==> src/rtl/fir_pkg.sv <==
// Shared constants for the FIR coefficient path: filter geometry and the
// coefficient loader state encoding.
// Optional feature macro used by the loader: FIR_COEFF_LOADER_CHECKSUM_EN.
package fir_pkg;

    localparam int TAPS        = 128;
    localparam int COEFF_WIDTH = 16;
    localparam int ADDR_WIDTH  = $clog2(TAPS);

    typedef logic [2:0] loader_state_t;

    localparam loader_state_t ST_IDLE   = 3'd0;
    localparam loader_state_t ST_HI     = 3'd1;
    localparam loader_state_t ST_LO     = 3'd2;
    localparam loader_state_t ST_WR     = 3'd3;
    localparam loader_state_t ST_CHK_HI = 3'd4;
    localparam loader_state_t ST_CHK_LO = 3'd5;
    localparam loader_state_t ST_FIN    = 3'd6;

endpackage

==> src/rtl/fir_coeff_checksum.sv <==
// Running modulo-2^16 sum of the coefficient words written during a load,
// compared against the host-supplied trailer. Only instantiated when
// FIR_COEFF_LOADER_CHECKSUM_EN is defined.
module fir_coeff_checksum
    import fir_pkg::*;
(
    input  logic                   clk,
    input  logic                   rst_n,
    input  logic                   clear,
    input  logic                   add_en,
    input  logic [COEFF_WIDTH-1:0] add_val,
    input  logic [15:0]            cmp_val,
    output logic                   match
);

    logic [15:0] sum_q;
    logic [15:0] sum_d;

    // Next sum: clear at load start, accumulate on each committed write
    always_comb begin
        sum_d = sum_q;
        if (clear) begin
            sum_d = '0;
        end else if (add_en) begin
            sum_d = sum_q + add_val;
        end
    end

    // Sum register
    always_ff @(posedge clk) begin
        if (!rst_n) begin
            sum_q <= '0;
        end else begin
            sum_q <= sum_d;
        end
    end

    assign match = (sum_q == cmp_val);

endmodule

==> src/rtl/fir_coeff_loader.sv <==
// Coefficient loader: takes a big-endian byte stream over valid/ready,
// assembles 16-bit words and writes them to coefficient addresses 0..TAPS-1.
// Optional checksum trailer: FIR_COEFF_LOADER_CHECKSUM_EN.
//
// Handshake: a byte transfers on a rising edge where s_valid && s_ready.
// s_ready is high only in HI/LO (and CHK_HI/CHK_LO) and never while
// load_abort is asserted, so an abort always wins over a pending byte.
module fir_coeff_loader
    import fir_pkg::*;
(
    input  logic                   clk,
    input  logic                   rst_n,
    input  logic                   load_start,
    input  logic                   load_abort,
    input  logic [7:0]             s_byte,
    input  logic                   s_valid,
    output logic                   s_ready,
    output logic                   coeff_wr_en,
    output logic [ADDR_WIDTH-1:0]  coeff_addr,
    output logic [COEFF_WIDTH-1:0] coeff_data,
    output logic                   load_busy,
    output logic                   load_done,
    output logic                   load_error,
    output loader_state_t          dbg_state
);

    loader_state_t          state_q, state_d;
    logic [ADDR_WIDTH-1:0]  cnt_q,   cnt_d;
    logic [7:0]             hi_q,    hi_d;
    logic [ADDR_WIDTH-1:0]  addr_q,  addr_d;
    logic [COEFF_WIDTH-1:0] data_q,  data_d;
    logic                   err_q,   err_d;

    logic accept;
    logic abort_act;
    logic start_act;
    logic last_word;

    assign accept    = s_valid && s_ready;
    assign abort_act = load_abort && (state_q != ST_IDLE);
    assign start_act = load_start && !load_abort && (state_q == ST_IDLE);
    assign last_word = (cnt_q == ADDR_WIDTH'(TAPS - 1));

`ifdef FIR_COEFF_LOADER_CHECKSUM_EN
    logic chk_match;

    fir_coeff_checksum u_checksum (
        .clk     (clk),
        .rst_n   (rst_n),
        .clear   (start_act),
        .add_en  ((state_q == ST_WR) && !abort_act),
        .add_val (data_q),
        .cmp_val ({hi_q, s_byte}),
        .match   (chk_match)
    );
`endif

    // State and datapath registers
    always_ff @(posedge clk) begin
        if (!rst_n) begin
            state_q <= ST_IDLE;
            cnt_q   <= '0;
            hi_q    <= '0;
            addr_q  <= '0;
            data_q  <= '0;
            err_q   <= 1'b0;
        end else begin
            state_q <= state_d;
            cnt_q   <= cnt_d;
            hi_q    <= hi_d;
            addr_q  <= addr_d;
            data_q  <= data_d;
            err_q   <= err_d;
        end
    end

    // Next-state logic; an abort in any busy state returns to IDLE
    always_comb begin
        state_d = state_q;
        case (state_q)
            ST_IDLE: if (start_act) state_d = ST_HI;
            ST_HI:   if (accept)    state_d = ST_LO;
            ST_LO:   if (accept)    state_d = ST_WR;
            ST_WR: begin
                if (!last_word) begin
                    state_d = ST_HI;
                end else begin
`ifdef FIR_COEFF_LOADER_CHECKSUM_EN
                    state_d = ST_CHK_HI;
`else
                    state_d = ST_FIN;
`endif
                end
            end
`ifdef FIR_COEFF_LOADER_CHECKSUM_EN
            ST_CHK_HI: if (accept) state_d = ST_CHK_LO;
            ST_CHK_LO: if (accept) state_d = ST_FIN;
`endif
            ST_FIN:  state_d = ST_IDLE;
            default: state_d = ST_IDLE;
        endcase
        if (abort_act) begin
            state_d = ST_IDLE;
        end
    end

    // Datapath next values: byte capture, word assembly, counter, error flag
    always_comb begin
        cnt_d  = cnt_q;
        hi_d   = hi_q;
        addr_d = addr_q;
        data_d = data_q;
        err_d  = err_q;
        if (start_act) begin
            cnt_d = '0;
            err_d = 1'b0;
        end
        if ((state_q == ST_HI) && accept) begin
            hi_d = s_byte;
        end
        if ((state_q == ST_LO) && accept) begin
            addr_d = cnt_q;
            data_d = {hi_q, s_byte};
        end
        if ((state_q == ST_WR) && !abort_act) begin
            cnt_d = cnt_q + ADDR_WIDTH'(1);
        end
`ifdef FIR_COEFF_LOADER_CHECKSUM_EN
        if ((state_q == ST_CHK_HI) && accept) begin
            hi_d = s_byte;
        end
        if ((state_q == ST_CHK_LO) && accept && !chk_match) begin
            err_d = 1'b1;
        end
`endif
        if (abort_act) begin
            err_d = 1'b1;
        end
    end

    // Outputs decoded from the registered state; abort masks strobes at once
    always_comb begin
        s_ready     = ((state_q == ST_HI) || (state_q == ST_LO) ||
                       (state_q == ST_CHK_HI) || (state_q == ST_CHK_LO)) && !load_abort;
        coeff_wr_en = (state_q == ST_WR) && !load_abort;
        load_busy   = (state_q != ST_IDLE);
        load_done   = (state_q == ST_FIN) && !load_abort;
        coeff_addr  = addr_q;
        coeff_data  = data_q;
        load_error  = err_q;
        dbg_state   = state_q;
    end

endmodule
==> config.mk <==
export PLATFORM = ihp-sg13g2
export DESIGN_NAME = fir_coeff_loader
export DESIGN_NICKNAME = d
export VERILOG_FILES = /design/src/rtl/fir_pkg.sv /design/src/rtl/fir_coeff_checksum.sv /design/src/rtl/fir_coeff_loader.sv
export SDC_FILE = /design/constraint.sdc
export NUM_CORES = 1
export LEC_CHECK = 0
export BUFFER_PORTS_ARGS = -buffer_cell sg13g2_buf_2
export CAP_MARGIN = 20
export CELL_PAD_IN_SITES_DETAIL_PLACEMENT = 1
export CELL_PAD_IN_SITES_GLOBAL_PLACEMENT = 1
export CORE_ASPECT_RATIO = 1.1
export CORE_MARGIN = 25
export CORE_UTILIZATION = 44
export CTS_BUF_LIST = sg13g2_buf_4 sg13g2_buf_8 sg13g2_buf_16
export DETAILED_ROUTE_END_ITERATION = 16
export GPL_TIMING_DRIVEN = 0
export PLACE_DENSITY_LB_ADDON = 0.1
export SYNTH_ARGS = -nofsm -noshare
export SYNTH_HDL_FRONTEND = slang
export SYNTH_SLANG_ARGS = --single-unit
==> constraint.sdc <==
create_clock -name clk -period 1.35 [get_ports clk]
set_input_delay 0.0675 -clock clk [delete_from_list [all_inputs] [get_ports clk]]
set_output_delay 0.0675 -clock clk [all_outputs]
set_load 0.01 [all_outputs]
Yosys cells after proc, flatten, opt, wreduce, memory -nomap -nowiden

Cells that the tools add are included.

Register bits: 42
Input port bits: 13
Output and inout port bits: 31

Add/sub/neg operators: 1
Eq/ne operators: 10
Multiplexer cells: 9
Bitwise operators: 1
Reduce and logical (&&, ||, !) cells: 21

Operators with widths:

| operator              | count |
|---|---|
| $mux W7               | 2 |
| $mux W3               | 4 |
| $pmux W3 S4           | 1 |
| $logic_and A1 B1 Y1   | 10 |
| $eq A3 B3 Y1 const B  | 3 |
| $add A7 B1 Y7 const B | 1 |
| $eq A7 B7 Y1 const B  | 1 |
| $eq A3 B2 Y1 const B  | 2 |
| $ne A2 B2 Y1 const B  | 3 |
| $reduce_bool A2 Y1    | 2 |
| $eq A3 B1 Y1 const B  | 1 |
| $logic_not A3 Y1      | 1 |
| $logic_or A1 B1 Y1    | 3 |
| $reduce_and A3 Y1     | 1 |
| $reduce_bool A3 Y1    | 1 |
| $logic_not A1 Y1      | 2 |
| $mux W1               | 2 |
| $reduce_or A2 Y1      | 1 |
| $not A1 Y1            | 1 |

Logic depth before layout (Yosys ltp)

Gate-level depths: netlist of run 1.

Depth in word-level cells: 8
Gate-level depth with buffers: 7

Worst setup path before layout of run 1

OpenSTA, ideal clock, no wires.

Path type: register to register
From: register state_q[1], in the netlist dbg_state[1]
To: register addr_q[0], in the netlist coeff_addr[0]
Setup time: 0.126 ns
Arrival time: 0.865 ns
Setup slack: 0.359 ns
Cell stages (with the launch flop): 8
Path buffers: 3
Clock period less this slack: 0.991 ns
Path through: dfrbpq_1 buf_8 inv_2 nor4_1 buf_4 buf_8 nand2b_1 a21oi_1

Cells in the longest elaborated chain, start to end: 7
Elaborated cells on any way between the ends: 10

RTL lines:

| element                                             | RTL line                                         | text |
|---|---|---|
| from (decl)                                         | fir_coeff_loader.sv:27                           | `loader_state_t state_q, state_d;` |
| from (signal assigned)                              | fir_coeff_loader.sv:68                           | `state_q <= state_d;` |
| $eq A3 B1 Y1 / $eq A3 B2 Y1 (equally long branches) | fir_coeff_loader.sv:143, fir_coeff_loader.sv:121 |  |
| $logic_or A1 B1 Y1 (2 in a row)                     | fir_coeff_loader.sv:143                          | `s_ready = ((state_q == ST_HI) \|\| (state_q == ST_LO) \|\|` |
| $logic_or A1 B1 Y1                                  | fir_coeff_loader.sv:144                          | `(state_q == ST_CHK_HI) \|\| (state_q == ST_CHK_LO)) && !load_abort;` |
| $logic_and A1 B1 Y1                                 | fir_coeff_loader.sv:144                          |  |
| $logic_and A1 B1 Y1                                 | fir_coeff_loader.sv:39                           | `assign accept = s_valid && s_ready;` |
| $logic_and A1 B1 Y1 *                               | fir_coeff_loader.sv:121                          | `if ((state_q == ST_LO) && accept) begin` |
| to (signal assigned)                                | fir_coeff_loader.sv:71                           | `addr_q <= addr_d;` |
| to (decl)                                           | fir_coeff_loader.sv:30                           | `logic [ADDR_WIDTH-1:0] addr_q, addr_d;` |

Mark *: on every way between the ends. The rest lies on a longest branch, timed or not.
A chain may end at the register's enable or synchronous reset.

Final worst setup path of run 1

From: register state_q[2], in the netlist dbg_state[2]
To: register hi_q[6]

Cells in the longest elaborated chain, start to end: 7
Elaborated cells on any way between the ends: 10

RTL lines:

| element                                             | RTL line                                         | text |
|---|---|---|
| $eq A3 B1 Y1 / $eq A3 B2 Y1 (equally long branches) | fir_coeff_loader.sv:118, fir_coeff_loader.sv:143 |  |
| $logic_or A1 B1 Y1 (2 in a row)                     | fir_coeff_loader.sv:143                          |  |
| $logic_or A1 B1 Y1                                  | fir_coeff_loader.sv:144                          |  |
| $logic_and A1 B1 Y1                                 | fir_coeff_loader.sv:144                          |  |
| $logic_and A1 B1 Y1                                 | fir_coeff_loader.sv:39                           |  |
| $logic_and A1 B1 Y1 *                               | fir_coeff_loader.sv:118                          | `if ((state_q == ST_HI) && accept) begin` |
| to (signal assigned)                                | fir_coeff_loader.sv:70                           | `hi_q <= hi_d;` |
| to (decl)                                           | fir_coeff_loader.sv:29                           | `logic [7:0] hi_q, hi_d;` |

Marked as above.

==> reports/results.ini, run 1 <==
[worst_setup_path]
crit_buf_inv=4
cp_cell_sequence=or2_2 -> buf_8 -> buf_2 -> nor3_2 -> buf_8 -> buf_2 -> nand2b_1 -> a21oi_1
crit_slowest_cell=dfrbpq_2
critPathKind=reg2reg
crit_required_ns=1.45
slowest_delay_ns=0.21
crit_family=buffers and inverters
cp-end-kind=flop
critPathMaxFanout=8
start_kind=flop
worst-endpoint-arrival_ns=1.35

[final_layout]
drive_gt1_share_pct=22.55
finalNetCount=346
diodes=0
area_delta_synth_final_pct=27.73

[global_route]
grt_pass1_vias=1882
grt_use_total_pct=5.481
grt_max_degree=9
grt_pass1_wl_mm=12.44
gr-total-overflow=0
antenna_found_initial=0

[run_status]
outcome=complete, no violations

[drt]
wl_metal2_mm=4.719
antenna_left=0
wl_metal4_um=186
routed_wl_mm=8.043
vias_per_cell=5.205
vias=1754
drt_first_pass_iters=4
drt_iter0_markers=81
wl_per_cell_um=23.87
wl_metal3_mm=3.137
route.detailed.drc=0

[clock_network]
cts_buffers=9
cts_tree=built
clock-sinks=42
clock_latency_ns=0.23
clock_path_buffers=2
hold_buffers=0
cts_htree_levels=3
clk_pin_slew_ns=0.05
cts_root_buffer=buf_4

[synth]
ys.flop_type=dfrbpq_1
synthTopCellsByCount=a21oi_1 (43), dfrbpq_1 (42), nand2_1 (37), nand2b_1 (33)
avgSynthCellArea_um2=16.96
ys_seq_area_share_pct=54.89
synth_area_leaders=dfrbpq_1 (55%), a21oi_1 (10%), nand2b_1 (8.0%)
ys_ff_latch=42
syn_inst=221
synth_top_cell_by_area=dfrbpq_1
ys_types=27
yosysMostFrequentCell=a21oi_1
ys_warn_count=1
synth_top_area_share_pct=54.89
synth_area_um2=3749

[timing]
setup_violations=0
setup_slack_ns=0.1006
min_period_over_period_pct=92.55
final.setup_skew_ns=0.005404
post-route-min-period_ns=1.249
finalHoldViolCount=0
slew-limit-headroom_pct=87.84
maxSlewViolCount=0
drv_fanout=0
rsz0062_at_grt=no
worst_pin_slew_ns=0.3048
setup_tns_ns=0
clock.fmax_mhz=800.4

[placement]
gp_congestion=0.4622
dpl.hpwl_mm=6.362
pre_cts_ws_ns=-0.3515
port_buffers=43

[floorplanning]
n_tap_cell=0
die_h_um=146.8
start_util_pct=45.41
core_area_um2=8256
dieArea_um2=20260
num_rows=25
die-width_um=138.0
ios=44

[pwr]
power.density_nw_per_um2=488.7
ir_worst_vdd_mv=4.854
leakagePower_nw=202.0

[min_path]
hp-class=in2reg

[flow_run]
maxCapViolations=0

-- worst register-to-register path, stage by stage, from the launching register on --
cell	delay, ns
dfrbpq_2	0.21
or2_2	0.16
buf_8	0.09
buf_2	0.12
nor3_2	0.16
buf_8	0.12
buf_2	0.12
nand2b_1	0.09
a21oi_1	0.06
-- final timing paths --
kind                             startpoint                          end  cells after the start  slack [ns]
hold / removal                    s_byte[7]   coeff_data[7]$_SDFFE_PN0P_                      3        0.02
setup / recovery  dbg_state[2]$_SDFFE_PP0P_         hi_q[6]$_SDFFE_PN0P_                      8        0.10
setup reg to reg  dbg_state[2]$_SDFFE_PP0P_         hi_q[6]$_SDFFE_PN0P_                      8        0.10
hold reg to reg        hi_q[6]$_SDFFE_PN0P_  coeff_data[14]$_SDFFE_PN0P_                      2        0.30
-- sequential cells by signal (all words and copies together), names as in the netlist --
| name | cells |
|---|---|
| cnt_q | 7 |
| load_error | 1 |
| dbg_state | 3 |
| coeff_addr | 7 |
| hi_q | 8 |
| coeff_data | 16 |
-- layout make-up --
class	instances	area, um2
Fill cell	585	3467
Sequential cell	42	2061
Buffer	13	223.2
Clock buffer	9	130.6
Clock inverter	6	32.66
Timing Repair Buffer	60	564.3
Inverter	8	45.36
Tie cell	42	304.8
Multi-Input combinational cell	157	1426
-- report_power, final --
part / switching [W] / internal, W
Combinational: 0.0000629 / 0.0000360
Sequential: 0.00000243 / 0.00169
Clock: 0.000293 / 0.000258
Total: 0.000358 / 0.00198
-- timing repair --
item,CTS,global route
cloned,0,0
setup endpoints to repair,29,29
setup buffers,3,1
resized for setup,14,3
pin swaps,1,2
-- metal layers --
metal | vias to the layer above | track usage [%] | part of all wire, %
Metal2 | 766 | 15.51 | 59
Metal1 | 959 | - | -
Metal3 | 29 | 7.398 | 39
Metal5 | - | 0 | 0
Metal4 | 0 | 0 | 2.3
-- through the flow --
step	cell area (um2)	hold slack (ns)	utilization (%)	total power [W]	std cells
2_1_floorplan	4046	0.1546	-	0.001765	262
3_3_place_gp	4436	0.2460	53.74	0.001798	305
3_5_place_dp	4538	0.2510	54.97	0.001807	319
4_1_cts	4776	0.009111	57.85	0.002355	337
5_1_grt	4788	0.0006393	58.00	0.002417	337
6_report	4788	0.01694	58.00	0.002340	337
-- layout by cell type (no fill, tap or decap), drive strengths merged --
| master | Yosys | routed |
|---|---|---|
| or2 | 1 | 1 |
| xnor2 | 1 | 1 |
| nor2b | 4 | 4 |
| nand3 | 5 | 5 |
| o21ai | 7 | 7 |
| nand3b | 2 | 2 |
| a21oi | 43 | 43 |
| a22oi | 1 | 1 |
| mux2 | 2 | 2 |
| nor2 | 6 | 6 |
| dfrbpq | 42 | 42 |
| nor4 | 3 | 3 |
| tiehi | 1 | 42 |
| nand2 | 37 | 37 |
| a221oi | 2 | 2 |
| buf | 13 | 82 |
| nor3 | 7 | 7 |
| and4 | 1 | 1 |
| nand2b | 33 | 33 |
| and2 | 1 | 1 |
| inv | 8 | 14 |
| nand4 | 1 | 1 |
-- logic make-up (layout without fill, tap and decap cells) --
logic type / after synthesis / count (layout) / synth area share (%)
compound gates: 53 / 53 / 13.16
xor+xnor: 1 / 1 / 0.3872
buf+inv: 21 / 96 / 7.164
flops: 42 / 42 / 54.89
mux: 2 / 2 / 0.9681
other cells: 1 / 42 / 0.1936
simple gates: 101 / 101 / 23.23
Note: power is estimated with default switching activity, not from simulation.
==> run 2: changes to the inputs <==
--- a/config.mk
+++ b/config.mk
@@ -15,7 +15,7 @@
 export CTS_BUF_LIST = sg13g2_buf_4 sg13g2_buf_8 sg13g2_buf_16
 export DETAILED_ROUTE_END_ITERATION = 16
 export GPL_TIMING_DRIVEN = 0
-export PLACE_DENSITY_LB_ADDON = 0.1
+export PLACE_DENSITY = 0.89
 export SYNTH_ARGS = -nofsm -noshare
 export SYNTH_HDL_FRONTEND = slang
 export SYNTH_SLANG_ARGS = --single-unit
==> run 2 against run 1 <==
Maximum frequency down 1.1%. Via count rose by 0.29%. Clock skew is 0.0016 ns lower. Largest cell class unchanged. Critical endpoint is now hi_q[4]$_SDFFE_PN0P_. Flip-flop and latch count unchanged. Non-clock buffer count grew 3. Cell count up 0.89%.
==> reports/results.ini, run 2 (same netlist as run 1, synthesis figures left out) <==
[run_status]
outcome=complete, no violations  ; unchanged

[timing]
setup_tns_ns=0  ; unchanged
slew-limit-headroom_pct=89.28  ; was 87.84%
clock.fmax_mhz=791.2  ; was 800.4 MHz
final.setup_skew_ns=0.003768  ; was 0.005404 ns
setup_slack_ns=0.08606  ; was 0.1006 ns
drv_fanout=0  ; unchanged
finalHoldViolCount=0  ; unchanged
rsz0062_at_grt=no  ; unchanged
setup_violations=0  ; unchanged
min_period_over_period_pct=93.63  ; was 92.55%
worst_pin_slew_ns=0.2688  ; was 0.3048 ns
post-route-min-period_ns=1.264  ; was 1.249 ns
maxSlewViolCount=0  ; unchanged

[placement]
gp_congestion=0.4946  ; was 0.4622
pre_cts_ws_ns=-0.3754  ; was -0.3515 ns
dp_cells=319  ; unchanged
port_buffers=43  ; unchanged
dpl.hpwl_mm=6.425  ; was 6.362 mm

[pwr]
power.density_nw_per_um2=482.9  ; was 488.7 nW/um2
ir_worst_vdd_mv=3.174  ; was 4.854 mV
leakagePower_nw=196.0  ; was 202.0 nW
p_total_w=0.002342  ; was 0.002340 W

[final_layout]
finalNetCount=349  ; was 346
final_cell_mix=buf_2 (45), a21oi_1 (43), tiehi (42)  ; was buf_2 (46), a21oi_1 (43), tiehi (42)
area_delta_synth_final_pct=29.38  ; was 27.73%
largest_reg_flops=16  ; unchanged
seq_area_um2=2059  ; was 2061 um2
multi_input_area_um2=1426  ; unchanged
nFillCells=593  ; was 585
instances_no_fill=340  ; was 337
layout_commonest_cell=buf_2  ; unchanged
diodes=0  ; unchanged
drive_gt1_share_pct=22.06  ; was 22.55%
fin_util_pct=58.75  ; was 58.00%

[floorplanning]
core_area_um2=8256  ; unchanged
num_rows=25  ; unchanged
ios=44  ; unchanged
die-width_um=138.0  ; unchanged
dieArea_um2=20260  ; unchanged
n_tap_cell=0  ; unchanged
start_util_pct=45.41  ; unchanged
die_h_um=146.8  ; unchanged

[worst_setup_path]
worst-endpoint-arrival_ns=1.36  ; was 1.35 ns
start_kind=flop  ; unchanged
critPathKind=reg2reg  ; unchanged
crit_required_ns=1.45  ; about the same
cp-end-kind=flop  ; unchanged
reg2reg_depth=8  ; unchanged
critPathMaxFanout=8  ; unchanged
reg2reg_slack_ns=0.09  ; was 0.10 ns

[clock_network]
cts_htree_levels=3  ; unchanged
clock_latency_ns=0.23  ; about the same
cts_tree=built  ; unchanged
cts_buffers=9  ; unchanged
cts_root_buffer=buf_4  ; unchanged
clk_pin_slew_ns=0.05  ; about the same
clock_path_buffers=2  ; unchanged
clock-sinks=42  ; unchanged

[drt]
route.detailed.drc=0  ; unchanged
wl_per_cell_um=23.71  ; was 23.87 um
antenna_left=0  ; unchanged
vias_per_cell=5.174  ; was 5.205
vias=1759  ; was 1754
routed_wl_mm=8.061  ; was 8.043 mm
drt_iter0_markers=96  ; was 81
drt_first_pass_iters=4  ; unchanged

[min_path]
hold_depth=3  ; unchanged
hp-class=in2reg  ; unchanged

[flow_run]
maxCapViolations=0  ; unchanged

[global_route]
antenna_found_initial=0  ; unchanged
grt_use_total_pct=5.579  ; was 5.481%
gr-total-overflow=0  ; unchanged
grt_max_degree=9  ; unchanged
grt_pass1_vias=1928  ; was 1882
grt_pass1_wl_mm=12.56  ; was 12.44 mm

==> run 2: cell count changes in the layout (fill, tap and decap cells not counted), sizes merged <==
cell and delta:
dlygate4sd3 +4, buf -1
==> run 2: final timing paths <==
kind / from / endpoint
max: dbg_state[2]$_SDFFE_PP0P_ / hi_q[4]$_SDFFE_PN0P_
min: s_byte[2] / hi_q[2]$_SDFFE_PN0P_
max reg2reg: dbg_state[2]$_SDFFE_PP0P_ / hi_q[4]$_SDFFE_PN0P_
min reg2reg: hi_q[6]$_SDFFE_PN0P_ / coeff_data[14]$_SDFFE_PN0P_
==> run 2: metal layers <==
metal   vias to the layer above  global-route usage [%]  routed length, um
Metal3                       14                   7.793               3151
Metal5                        -                       0                  0
Metal2                      775                   15.29               4803
Metal1                      970                       -                  -
Metal4                        0                  0.1567                106
==> run 2: report_power, final <==
group,switching (W),internal [W]
Clock,0.000289,0.000258
Sequential,0.00000244,0.00169
Combinational,0.0000627,0.0000424
Total,0.000354,0.00199
==> run 2: timing repair <==
item | CTS | global route
setup endpoints to repair | 29 | 29
endpoints found under the hold margin | 1 | 3
setup buffers | 2 | 1
hold buffers | 1 | 3
gates resized for setup | 12 | 5
pin swaps | 1 | 1
==> run 2: cell type report <==
cell class,count,share of cell area [%]
inverters,8,0.9353
repair buffers,63,12.94
plain buffers,13,4.602
flip-flops and latches,42,42.46
clock buffers,9,2.694
tie cells,42,6.285
clock inverters,6,0.6734
multi-input cells,157,29.41
==> run 2: per-stage QoR <==
step	area [um2]	hold slack [ns]
floorplan	4046	0.1546
global placement	4436	0.2477
detailed placement	4538	0.2482
CTS	4777	0.00002792
global route	4850	0.002067
finish	4850	0.01470
==> run 2: worst max-delay path, stage by stage (launching register included) <==
cell and delay, ns:
dfrbpq_1 0.22, or2_2 0.17, buf_8 0.09, buf_2 0.13, nor3_2 0.17, buf_8 0.12
buf_4 0.11, nand2_1 0.06, a21oi_1 0.08
